===== config.mk =====
export PLATFORM = asap7
export DESIGN_NAME = imem_loader
export DESIGN_NICKNAME = d
export VERILOG_FILES = /design/src/rtl/crane_pkg.sv /design/src/rtl/byte_packer.sv /design/src/rtl/imem_loader.sv
export SDC_FILE = /design/constraint.sdc
export NUM_CORES = 1
export LEC_CHECK = 0
export BUFFER_PORTS_ARGS = -buffer_cell BUFx2_ASAP7_75t_R
export CAP_MARGIN = 20
export CORE_ASPECT_RATIO = 0.5
export CORE_MARGIN = 2
export CORE_UTILIZATION = 40
export CORNER = TC
export DETAILED_ROUTE_END_ITERATION = 8
export SLEW_MARGIN = 20
export SYNTH_ARGS = -nofsm -noshare
export SYNTH_HDL_FRONTEND = slang
export SYNTH_SLANG_ARGS = --single-unit

===== constraint.sdc =====
# times in ps, capacitances in fF
create_clock -name clk -period 480 [get_ports clk]
set_input_delay 48 -clock clk [delete_from_list [all_inputs] [get_ports clk]]
set_output_delay 48 -clock clk [all_outputs]
set_load 5 [all_outputs]

===== src/rtl/crane_pkg.sv =====
// Shared types and helpers for the instruction-memory boot loader.
package crane_pkg;

  localparam int unsigned BYTE_W = 8;
  localparam int unsigned WORD_W = 32;

  typedef enum logic [2:0] {
    StIdle,
    StLenLo,
    StLenHi,
    StData,
    StCsum,
    StDone,
    StError
  } loader_state_e;

  function automatic logic [WORD_W-1:0] word_to_byte_addr(input logic [15:0] idx);
    return {14'd0, idx, 2'b00};
  endfunction

endpackage


===== src/rtl/byte_packer.sv =====
// Packs bytes little-endian into a 32-bit word; word_full_o flags the 4th byte of each word.
module byte_packer
  import crane_pkg::*;
(
  input  logic              clk,
  input  logic              rst_n,
  input  logic              clr_i,
  input  logic              load_i,
  input  logic [BYTE_W-1:0] byte_i,
  output logic [WORD_W-1:0] word_o,
  output logic              word_full_o
);

  logic [1:0]        idx_q, idx_d;
  logic [WORD_W-1:0] word_q, word_d;

  always_comb begin
    idx_d  = idx_q;
    word_d = word_q;
    if (clr_i) begin
      idx_d  = '0;
      word_d = '0;
    end else if (load_i) begin
      word_d[BYTE_W*idx_q +: BYTE_W] = byte_i;
      idx_d = idx_q + 2'd1;
    end
  end

  // Word output includes the byte being loaded so the top can latch it on the same edge.
  assign word_o      = word_d;
  assign word_full_o = load_i & ~clr_i & (idx_q == 2'd3);

  always_ff @(posedge clk or negedge rst_n) begin
    if (!rst_n) begin
      idx_q  <= '0;
      word_q <= '0;
    end else begin
      idx_q  <= idx_d;
      word_q <= word_d;
    end
  end

endmodule


===== src/rtl/imem_loader.sv =====
// Boot loader: framed byte stream (length, payload, XOR checksum) to instruction memory writes.
module imem_loader
  import crane_pkg::*;
#(
  parameter int unsigned DEPTH   = 32,
  parameter int unsigned TIMEOUT = 65535
) (
  input  logic              clk,
  input  logic              rst_n,
  input  logic              start,
  input  logic [BYTE_W-1:0] rx_data,
  input  logic              rx_valid,
  output logic              rx_ready,
  output logic              we,
  output logic [WORD_W-1:0] waddr,
  output logic [WORD_W-1:0] wdata,
  output logic              busy,
  output logic              done,
  output logic              err,
  output logic              cpu_rst_n
);

  localparam int unsigned    IdleW      = (TIMEOUT > 1) ? $clog2(TIMEOUT + 1) : 1;
  localparam logic [IdleW:0] TimeoutCnt = TIMEOUT[IdleW:0];

  loader_state_e     state_q, state_d;
  logic [15:0]       len_q, len_d;
  logic [15:0]       word_idx_q, word_idx_d;
  logic [BYTE_W-1:0] csum_q, csum_d;
  logic [IdleW-1:0]  idle_q, idle_d;
  logic              rx_ready_q, rx_ready_d;
  logic              we_q, we_d;
  logic [WORD_W-1:0] waddr_q, waddr_d;
  logic [WORD_W-1:0] wdata_q, wdata_d;
  logic              busy_q, busy_d;
  logic              done_q, done_d;
  logic              err_q, err_d;
  logic              cpu_rst_n_q, cpu_rst_n_d;

  logic              accept;
  logic              in_frame;
  logic              pk_clr;
  logic              pk_load;
  logic [WORD_W-1:0] pk_word;
  logic              pk_full;
  logic [15:0]       len_hdr;
  logic [IdleW:0]    idle_next;

  assign accept    = rx_valid & rx_ready_q;
  assign in_frame  = state_q inside {StLenLo, StLenHi, StData, StCsum};
  assign pk_load   = accept & (state_q == StData);
  assign len_hdr   = {rx_data, len_q[7:0]};
  assign idle_next = {1'b0, idle_q} + 1'b1;

  byte_packer u_packer (
    .clk        (clk),
    .rst_n      (rst_n),
    .clr_i      (pk_clr),
    .load_i     (pk_load),
    .byte_i     (rx_data),
    .word_o     (pk_word),
    .word_full_o(pk_full)
  );

  always_comb begin
    state_d     = state_q;
    len_d       = len_q;
    word_idx_d  = word_idx_q;
    csum_d      = csum_q;
    idle_d      = idle_q;
    waddr_d     = waddr_q;
    wdata_d     = wdata_q;
    done_d      = done_q;
    err_d       = err_q;
    cpu_rst_n_d = cpu_rst_n_q;
    we_d        = 1'b0;
    pk_clr      = 1'b0;

    if (in_frame) begin
      idle_d = accept ? '0 : idle_next[IdleW-1:0];
    end

    case (state_q)
      StIdle, StDone, StError: begin
        if (start) begin
          state_d     = StLenLo;
          done_d      = 1'b0;
          err_d       = 1'b0;
          cpu_rst_n_d = 1'b0;
          len_d       = '0;
          word_idx_d  = '0;
          csum_d      = '0;
          idle_d      = '0;
          pk_clr      = 1'b1;
        end
      end
      StLenLo: begin
        if (accept) begin
          len_d[7:0] = rx_data;
          state_d    = StLenHi;
        end
      end
      StLenHi: begin
        if (accept) begin
          len_d = len_hdr;
          if ({16'd0, len_hdr} > DEPTH) begin
            state_d = StError;
          end else if (len_hdr == 16'd0) begin
            state_d = StCsum;
          end else begin
            state_d = StData;
          end
        end
      end
      StData: begin
        if (accept) begin
          csum_d = csum_q ^ rx_data;
        end
        if (pk_full) begin
          we_d       = 1'b1;
          wdata_d    = pk_word;
          waddr_d    = word_to_byte_addr(word_idx_q);
          word_idx_d = word_idx_q + 16'd1;
          if (word_idx_q == len_q - 16'd1) begin
            state_d = StCsum;
          end
        end
      end
      StCsum: begin
        if (accept) begin
          state_d = (rx_data == csum_q) ? StDone : StError;
        end
      end
      default: state_d = StIdle;
    endcase

    // An expiring idle count never coincides with a write: pk_full needs an accepted byte.
    if ((TIMEOUT != 0) && in_frame && !accept && (idle_next == TimeoutCnt)) begin
      state_d = StError;
    end

    if (state_d == StError) begin
      err_d       = 1'b1;
      done_d      = 1'b0;
      cpu_rst_n_d = 1'b0;
    end else if (state_d == StDone) begin
      done_d      = 1'b1;
      cpu_rst_n_d = 1'b1;
    end

    rx_ready_d = state_d inside {StLenLo, StLenHi, StData, StCsum};
    busy_d     = rx_ready_d;
  end

  always_ff @(posedge clk or negedge rst_n) begin
    if (!rst_n) begin
      state_q     <= StIdle;
      len_q       <= '0;
      word_idx_q  <= '0;
      csum_q      <= '0;
      idle_q      <= '0;
      rx_ready_q  <= 1'b0;
      we_q        <= 1'b0;
      waddr_q     <= '0;
      wdata_q     <= '0;
      busy_q      <= 1'b0;
      done_q      <= 1'b0;
      err_q       <= 1'b0;
      cpu_rst_n_q <= 1'b0;
    end else begin
      state_q     <= state_d;
      len_q       <= len_d;
      word_idx_q  <= word_idx_d;
      csum_q      <= csum_d;
      idle_q      <= idle_d;
      rx_ready_q  <= rx_ready_d;
      we_q        <= we_d;
      waddr_q     <= waddr_d;
      wdata_q     <= wdata_d;
      busy_q      <= busy_d;
      done_q      <= done_d;
      err_q       <= err_d;
      cpu_rst_n_q <= cpu_rst_n_d;
    end
  end

  assign rx_ready  = rx_ready_q;
  assign we        = we_q;
  assign waddr     = waddr_q;
  assign wdata     = wdata_q;
  assign busy      = busy_q;
  assign done      = done_q;
  assign err       = err_q;
  assign cpu_rst_n = cpu_rst_n_q;

endmodule


== Word-level counts from Yosys, hierarchy flattened ==
Index checks and enable logic that the tools add are counted.

* Flip-flop bits (word level): 145
* Output and inout bits: 70
* Logic and storage cells: 112

* Bitwise logic cells: 7
* $lt $le $gt $ge: 1
* Equality and inequality tests: 21
* $add $sub $neg: 5
* Shift-type cells: 2
* Reduce and logical (&&, ||, !) cells: 23
* Multiplexer cells: 39

{| class="wikitable"
|+ Operator list
! operator !! number
|-
| two-way mux 16 bit || 7
|-
| two-way mux 32 bit || 2
|-
| negator 5 -> 34 bit || 1
|-
| variable shift 8 x 34 -> 32 bit (first input constant) || 1
|-
| variable part select 8 x 34 -> 32 bit || 1
|-
| bitwise mux 32 bit || 1
|-
| one-hot mux 16 bit (2 select lines) || 1
|-
| one-hot mux 8 bit (2 select lines) || 2
|-
| two-way mux 3 bit || 9
|-
| two-way mux 8 bit || 3
|-
| one-hot mux 8 bit (3 select lines) || 1
|-
| equality test 3 bit (second input constant) || 6
|-
| adder 16 x 1 -> 17 bit (second input constant) || 1
|-
| equality test 17 x 16 -> 1 bit (second input constant) || 1
|-
| adder 16 x 1 -> 16 bit (second input constant) || 1
|-
| equality test 16 bit || 1
|-
| > comparator 16 x 6 -> 1 bit (second input constant) || 1
|-
| zero test 16 bit || 1
|-
| subtractor 16 x 1 -> 16 bit (second input constant) || 1
|-
| one-hot mux 3 bit (5 select lines) || 1
|-
| equality test 3 x 2 -> 1 bit (second input constant) || 4
|-
| nonzero test 2 bit || 6
|-
| inequality test 2 bit (second input constant) || 5
|-
| two-way mux 1 bit || 9
|-
| 17 further kinds || 31
|}

== Logic depth before layout (Yosys ltp) ==
Gate-level depths: netlist of run 1.

* Depth in word-level cells: 12
* Gate-level depth with buffers: 12
* Gate-level depth less buffers: 10

== Cells and area by module ==
From an unflattened synthesis of run 1, not the netlist that was laid out.

* Cells, all modules: 832
* Area total of the unflattened synthesis: 119.527 um2

{| class="wikitable"
|+ Modules (own cells, without submodules)
! module !! instances !! cells an instance !! area an instance (um2) !! sequential area each (um2)
|-
| imem_loader || 1 || 682 || 95.237 || 42.078
|-
| byte_packer || 1 || 150 || 24.290 || 12.889
|}

== Worst setup path before layout of run 1 ==
OpenSTA, ideal clock, no wires.

* Kind: flip-flop to flip-flop
* Start point: register state_q[2]
* End point: register word_idx_q[15]
* Path buffers: 2
* Cell stages (with the launch flop): 12
* Slack: 38.2 ps
* Required time: 461.5 ps
* Clock period less this slack: 441.8 ps
* Data arrival time: 423.3 ps
* Library setup time: 18.5 ps
* Cell sequence: DFFASRHQNx1 BUFx6f INVx2 OR5x1 BUFx3 OR3x1 AO211x2 OR4x1 OR5x1 OR3x1 XOR2x2 AND2x4

* Longest elaborated chain between the ends: 8
* Elaborated cells between the ends (all ways): 15

{| class="wikitable"
|+ Ends and longest elaborated chain
! element !! RTL line !! RTL
|-
| start, declared || imem_loader.sv:26 || <nowiki>loader_state_e state_q, state_d;</nowiki>
|-
| start signal, assigned || imem_loader.sv:157 || <nowiki>state_q <= StIdle;</nowiki>
|-
| start signal, assigned || imem_loader.sv:171 || <nowiki>state_q <= state_d;</nowiki>
|-
| equality test 3 bit / zero test 3 bit (equally long branches) || imem_loader.sv:83 || <nowiki>case (state_q)</nowiki>
|-
| OR reduction 3 bit || imem_loader.sv:83 ||
|-
| two-way mux 1 bit || imem_loader.sv:83 ||
|-
| NOT 1 bit || byte_packer.sv:31 || <nowiki>assign word_full_o = load_i & ~clr_i & (idx_q == 2'd3);</nowiki>
|-
| bitwise AND 1 bit (2 in series) || byte_packer.sv:31 ||
|-
| inequality test 2 bit (no source line) || n/a ||
|-
| AND reduction 3 bit (no source line) || n/a ||
|-
| end signal, assigned || imem_loader.sv:173 || <nowiki>word_idx_q <= word_idx_d;</nowiki>
|-
| end, declared || imem_loader.sv:28 || <nowiki>logic [15:0] word_idx_q, word_idx_d;</nowiki>
|}

Parallel ways exist; a longest one is shown, timed or not.
A chain may end at the register's enable or synchronous reset.

== Final worst setup path of run 1 ==
* Start point: register len_q[2]
* End point: register cpu_rst_n_q, in the netlist cpu_rst_n

* Longest elaborated chain between the ends: 9
* Elaborated cells between the ends (all ways): 18

{| class="wikitable"
|+ Ends and longest elaborated chain
! element !! RTL line !! RTL
|-
| start, declared || imem_loader.sv:27 || <nowiki>logic [15:0] len_q, len_d;</nowiki>
|-
| start signal, assigned || imem_loader.sv:172 || <nowiki>len_q <= len_d;</nowiki>
|-
| subtractor 16 x 1 -> 16 bit / zero test 16 bit (equally long branches) || imem_loader.sv:124, imem_loader.sv:108 ||
|-
| equality test 16 bit / two-way mux 3 bit (equally long branches) || imem_loader.sv:124, imem_loader.sv:108 ||
|-
| two-way mux 3 bit, on equally long branches || imem_loader.sv:124, imem_loader.sv:106 ||
|-
| two-way mux 3 bit, on equally long branches || imem_loader.sv:119, imem_loader.sv:104 ||
|-
| one-hot mux 3 bit (5 select lines) * || imem_loader.sv:83 ||
|-
| two-way mux 3 bit * || imem_loader.sv:138 || <nowiki>if ((TIMEOUT != 0) && in_frame && !accept && (idle_next == TimeoutCnt)) begin</nowiki>
|-
| equality test 3 bit, on equally long branches || imem_loader.sv:142, imem_loader.sv:146 ||
|-
| nonzero test 3 bit (no source line) / two-way mux 1 bit (equally long branches) || n/a ||
|-
| AND reduction 2 bit (no source line) / two-way mux 1 bit (equally long branches) || n/a ||
|-
| end signal, assigned || imem_loader.sv:183 || <nowiki>cpu_rst_n_q <= cpu_rst_n_d;</nowiki>
|-
| end, declared || imem_loader.sv:38 || <nowiki>logic cpu_rst_n_q, cpu_rst_n_d;</nowiki>
|}

Every way passes the cells marked *; elsewhere a longest branch is shown, timed or not.

==> flow_summary.yaml, run 1 <==
status:
  outcome: "finished, final reports clean"
clock_tree:
  insertion_delay_ps: 80
  h-tree-depth: 4
  cts-resized-gates: 0
  path_clk_slew_ps: 13
  cts_root_buffer: "BUFx8"
  clockBufferDepth: 2
  numCtsBuffers: 17
  cts_setup_buffers: 0
  clkSinkCount: 137
  tritoncts: "done"
synth:
  synth_area_um2: 116
  syn_avg_cell_area_um2: 0.140
  synth_fa_ha_area_frac: 0.00114
  ys_ff_latch: 137
  yosysWarnings: 1
  synth_compound_area_frac: 0.168
  yosysUniqueCellTypes: 35
  synth_async_sr_flop_share: 1.00
  yosysSeqAreaShare: 0.450
  synth_comb_area_leader: "simple AND/OR/NAND/NOR gates"
  syn-instance-count: 825
  yosys.area_share.simple: 0.212
  synthXorXnorAreaFrac: 0.0694
  ys.flop_type: "DFFASRHQNx1"
final_layout:
  syn2layout_area_growth_pct: 13.8
  fin_nets: 994
  final_cell_mix: "DFFASRHQNx1, TIEHIx1, INVx1"
  antenna_cells: 0
  fillers: 1410
  fin_cells: 1081
  drive_gt1_frac: 0.312
die:
  pin_count: 82
  core_um2: 278
  placementRows: 43
  initial_utilization: 0.415
  die_w_um: 28.0
  die_height_um: 16.0
  die_area_um2: 449
critical_path:
  criticalPathCategory: "register to register"
  worst_path_most_repeated_cell: "AND4x1"
  cp_slowest_stage_delay_ps: 74
  crit_chain: "AND4x1 > AND4x2 > XNOR2x2 > AND5x1 > AND4x1 > OA211x2 > OA21x2 > AO21x1 > AO32x1"
  critPathCaptureType: "register"
  crit_path_top_delay_cell: "DFFASRHQNx1"
  worstPathRequired_ps: 537
  cp_data_arrival_time_ps: 495
  cp-start-kind: "register"
  critPathMaxFanout: 8
drt:
  vias: 7789
  routed_wl_mm: 2.42
  via_per_inst: 7.21
  drc: 0
  avgRoutedWirePerCell_um: 2.24
  drtAntennaViolNets: 0
  drt_first_pass_iters: 4
  drtIter0Drc: 210
global_route:
  gr-total-overflow: 0
  grt_max_degree: 67
  first_global_vias: 6831
  grt_pass1_wl_mm: 3.80
  grt_use_total: 0.0657
sta:
  fin_crit_sh: 0.913
  max-slew-margin-rel: 0.375
  worst_pin_slew_ps: 200
  hold_viol: 0
  fmax_mhz: 2280
  slew_violations: 0
  rsz0062_at_grt: "no"
  finalSetupViolCount: 0
  period_minus_slack_ps: 438
  tns_ps: 0
  fin_skew_ps: 6.02
placed_design:
  hpwl_mm: 1.66
  port_buffers: 65
  place.gp.congestion: 0.541
  dp.cells: 1046
power:
  power.clock.fraction: 0.244
  internal_power_mw: 1.10
  leakage_nw: 95.0
  peakVddDrop_mv: 5.01
  power.share.sequential: 0.268
  pwr-share-comb: 0.488
  switching_share: 0.400
  switching_power_uw: 734
  power.density_nw_per_um2: 13900
hold_path:
  min_path_type: "input pin to register"
job:
  cap_violations: 0
==> synth_stat cells, types with 15 or more instances <==
cell type    number  area share
AND2x2           54       0.041
DFFASRHQNx1     137        0.45
AND4x1           15       0.013
BUFx2            98       0.062
AO21x1           57       0.043
NAND2x1          67       0.051
XNOR2x2          34       0.047
INVx1            90       0.034
OA211x2          26       0.026
OA21x2           50       0.044
AND3x1           36       0.027
XOR2x2           16       0.022
OR3x1            28       0.021
OAI21x1          24       0.024
OR4x1            17       0.015
==> cells by family after synthesis <==
logic type                 count (synthesis)
and+or+nand+nor                          261
buffers and inverters                    192
AOI/OAI and AO/OA                        182
DFF                                      137
xor gates and xnor gates                  50
other                                      2
adders and majority gates                  1
==> final cells by class <==
type	count	area (um^2)	share of cell area
Clock buffer	21	6.07	0.0461
Clock inverter	11	1.43	0.0109
Inverter	91	4.01	0.0305
Multi-Input combinational cell	494	52.0	0.396
Sequential cell	137	51.9	0.395
Tap cell	86	2.51	0.0191
Tie cell	153	6.69	0.0509
Timing Repair Buffer	88	6.81	0.0518
==> flip-flops by register name, summed over array words and instances (netlist names), 2 cells and up <==
signal           flops
state_q              3
idle_q              16
u_packer.word_q     24
len_q               16
u_packer.idx_q       2
word_idx_q          16
waddr               16
wdata               32
csum_q               8
==> worst max-delay path: cells and delay by family (launching register included) <==
family	cells	cell delay [ps]
compound gates	4	114
xor+xnor	1	29
simple gates	4	197
flops	1	74
==> per-layer routing <==
metal,up-vias,wire length [um],track usage
M6,0,0,0
M4,79,217,0.0270
M2,4432,1050,0.162
M1,2866,-,-
M7,-,0,0
M5,2,53,0.0139
M3,410,1100,0.118
==> stage by stage <==
stage	setup slack [ps]	total power, mW	utilization	instance area (um^2)	hold WS (ps)
after global placement	53.3	1.39	0.444	124	59.0
final	41.8	1.83	0.472	131	12.5
after global routing	25.7	1.90	0.472	131	8.48
after detailed placement	45.9	1.39	0.444	124	60.1
after CTS	40.8	1.84	0.472	131	2.25
after floorplan	38.2	1.25	-	122	26.8
==> worst paths after layout <==
check	endpoint	slack [ps]	depth (start not counted)	startpoint
worst max-delay path	cpu_rst_n	42	9	len_q[2]
worst min-delay path	csum_q[6]	12	3	rx_data[6]
worst max register to register	cpu_rst_n	42	9	len_q[2]
worst min register to register	err	59	1	err
max in group asynchronous	word_idx_q[8]	326	4	rst_n
min in group asynchronous	wdata[10]	13	3	rst_n
==> power by group through the flow <==
stage / Combinational (mW) / Sequential (mW) / Clock, mW
2_1_floorplan: 0.766 / 0.487 / 0
3_3_place_gp: 0.890 / 0.496 / 0
3_5_place_dp: 0.895 / 0.497 / 0
4_1_cts: 0.898 / 0.491 / 0.452
5_1_grt: 0.941 / 0.498 / 0.466
6_report: 0.894 / 0.491 / 0.447
==> what timing repair did <==
action,in CTS,in global routing
endpoints found under the hold margin,21,1
hold buffers,1,1
endpoints found under the setup margin,0,0
Power figures use the tool's default switching activity.
==> run 2, diff against run 1 <==
--- a/config.mk
+++ b/config.mk
@@ -7,11 +7,15 @@
 export LEC_CHECK = 0
 export BUFFER_PORTS_ARGS = -buffer_cell BUFx2_ASAP7_75t_R
 export CAP_MARGIN = 20
+export CELL_PAD_IN_SITES_DETAIL_PLACEMENT = 1
+export CELL_PAD_IN_SITES_GLOBAL_PLACEMENT = 2
 export CORE_ASPECT_RATIO = 0.5
 export CORE_MARGIN = 2
 export CORE_UTILIZATION = 40
 export CORNER = TC
+export CTS_BUF_LIST = BUFx16f_ASAP7_75t_R
 export DETAILED_ROUTE_END_ITERATION = 8
+export PLACE_DENSITY_LB_ADDON = 0.1
 export SLEW_MARGIN = 20
 export SYNTH_ARGS = -nofsm -noshare
 export SYNTH_HDL_FRONTEND = slang
==> run 2 against run 1 <==
Compared with the run above: maximum frequency hardly changed; critical path depth stayed put; clock-buffer cell count is 4 lower.
==> flow_summary.yaml, run 2 (synthesized netlist as in run 1, its figures left out) <==
final_layout:
  largest_reg_flops: 32
  fin_cells: 1082
  fillers: 1837
  final_cell_mix: "DFFASRHQNx1, TIEHIx1, INVx1"
  drive_gt1_frac: 0.312
  final_util: 0.473
  design_area_um2: 132
  antenna_cells: 0
  fin_nets: 996
  syn2layout_area_growth_pct: 13.9
power:
  peakVddDrop_mv: 4.19
  power.density_nw_per_um2: 13800
  leakage_nw: 95.1
global_route:
  grt_use_total: 0.0706
  first_global_vias: 7382
  grt_max_degree: 85
  grt_pass1_wl_mm: 4.07
  gr-total-overflow: 0
clock_tree:
  insertion_delay_ps: 63
  numCtsBuffers: 17
  cts_setup_buffers: 0
  clkSinkCount: 137
  path_clk_slew_ps: 12
  h-tree-depth: 4
  ctsHoldBuffers: 0
  tritoncts: "done"
  cts-resized-gates: 0
  cts_root_buffer: "BUFx16f"
  clockBufferDepth: 2
sta:
  fin_skew_ps: 7.33
  fmax_mhz: 2280
  fin_crit_sh: 0.913
  period_minus_slack_ps: 438
  worst_pin_slew_ps: 187
  max-slew-margin-rel: 0.415
  rsz0062_at_grt: "no"
  hold_viol: 0
  finalSetupViolCount: 0
  tns_ps: 0
  slew_violations: 0
drt:
  via_per_inst: 7.17
  drt_first_pass_iters: 3
  drtAntennaViolNets: 0
  vias: 7757
  avgRoutedWirePerCell_um: 2.39
  drtIter0Drc: 175
  drc: 0
  routed_wl_mm: 2.58
placed_design:
  dp.cells: 1051
  hpwl_mm: 1.78
  place.gp.congestion: 0.546
  post_dp_cell_area_um2: 124
  port_buffers: 65
critical_path:
  crit_path_top_delay_cell: "OR5x1"
  cp_slowest_stage_delay_ps: 64
  cp-start-kind: "register"
  cp_data_arrival_time_ps: 478
  r2r_start: "state_q[2]"
  critPathMaxFanout: 8
  critical_path.startpoint: "state_q[2]"
  criticalPathCategory: "register to register"
  critPathCaptureType: "register"
  worstPathRequired_ps: 520
  crit_chain: "INVx2 > OR5x1 > OR3x1 > AO211x2 > OR4x1 > OR5x1 > OR3x1 > XOR2x2 > AND2x4"
job:
  cap_violations: 0
die:
  initial_utilization: 0.415
  placementRows: 43
  pin_count: 82
  die_area_um2: 449
  die_w_um: 28.0
  core_um2: 278
  die_height_um: 16.0
status:
  outcome: "finished, final reports clean"
hold_path:
  min_path_type: "input pin to asynchronous set/reset pin"
## run 2: cell types whose count changed in the layout (fill, tap and decap cells not counted), sizes merged
| cell | before | now |
|---|---|---|
| BUF | 109 | 107 |
| INV | 100 | 102 |
| CKINVDC | 2 | 3 |
## run 2: final timing paths
kind,endpoint,slack [ps],depth (start not counted)
worst max-delay path,word_idx_q[15],42,9
worst min-delay path,idle_q[13],3,1
worst max register to register,word_idx_q[15],42,9
worst min register to register,err,58,1
max in group asynchronous,waddr[3],325,2
min in group clk,len_q[1],23,2
## run 2: critical path: cells and delay by family, from the launching register on
kind / cells / cell delay, ps
AO/OA/AOI/OAI: 1 / 33
XOR/XNOR: 1 / 35
buffers and inverters: 1 / 21
flip-flops: 1 / 61
AND/OR/NAND/NOR: 6 / 266
## run 2: cell type report
cell class / count / area [um^2] / share of cell area
Sequential cell: 137 / 51.9 / 0.395
Clock buffer: 17 / 5.45 / 0.0414
Clock inverter: 14 / 1.82 / 0.0139
Inverter: 91 / 4.01 / 0.0305
Timing Repair Buffer: 90 / 7.13 / 0.0542
Tap cell: 86 / 2.51 / 0.0191
Multi-Input combinational cell: 494 / 52.0 / 0.395
Tie cell: 153 / 6.69 / 0.0509
## run 2: per-layer routing
layer	share of wire	vias to the layer above	track usage	wire (um)
M7	0	-	0	0
M6	0	0	0	0
M5	0.019	0	0.0154	50
M4	0.076	73	0.0292	197
M3	0.46	299	0.131	1190
M2	0.44	4516	0.170	1140
M1	-	2869	-	-
## run 2: power by group
part | total [mW] | internal (mW) | switching (mW) | leakage (nW)
clock network | 0.425 | 0.255 | 0.171 | 10.1
logic | 0.897 | 0.394 | 0.502 | 63.6
registers | 0.492 | 0.427 | 0.0652 | 21.4
## run 2: stage by stage
| step | hold slack [ps] | worst slack [ps] | total power, mW |
|---|---|---|---|
| floorplan | 26.8 | 38.2 | 1.25 |
| global placement | 57.3 | 52.3 | 1.39 |
| detailed placement | 57.8 | 46.9 | 1.40 |
| CTS | 10.6 | 41.6 | 1.83 |
| global route | 13.5 | 29.2 | 1.89 |
| finish | 2.85 | 41.9 | 1.81 |
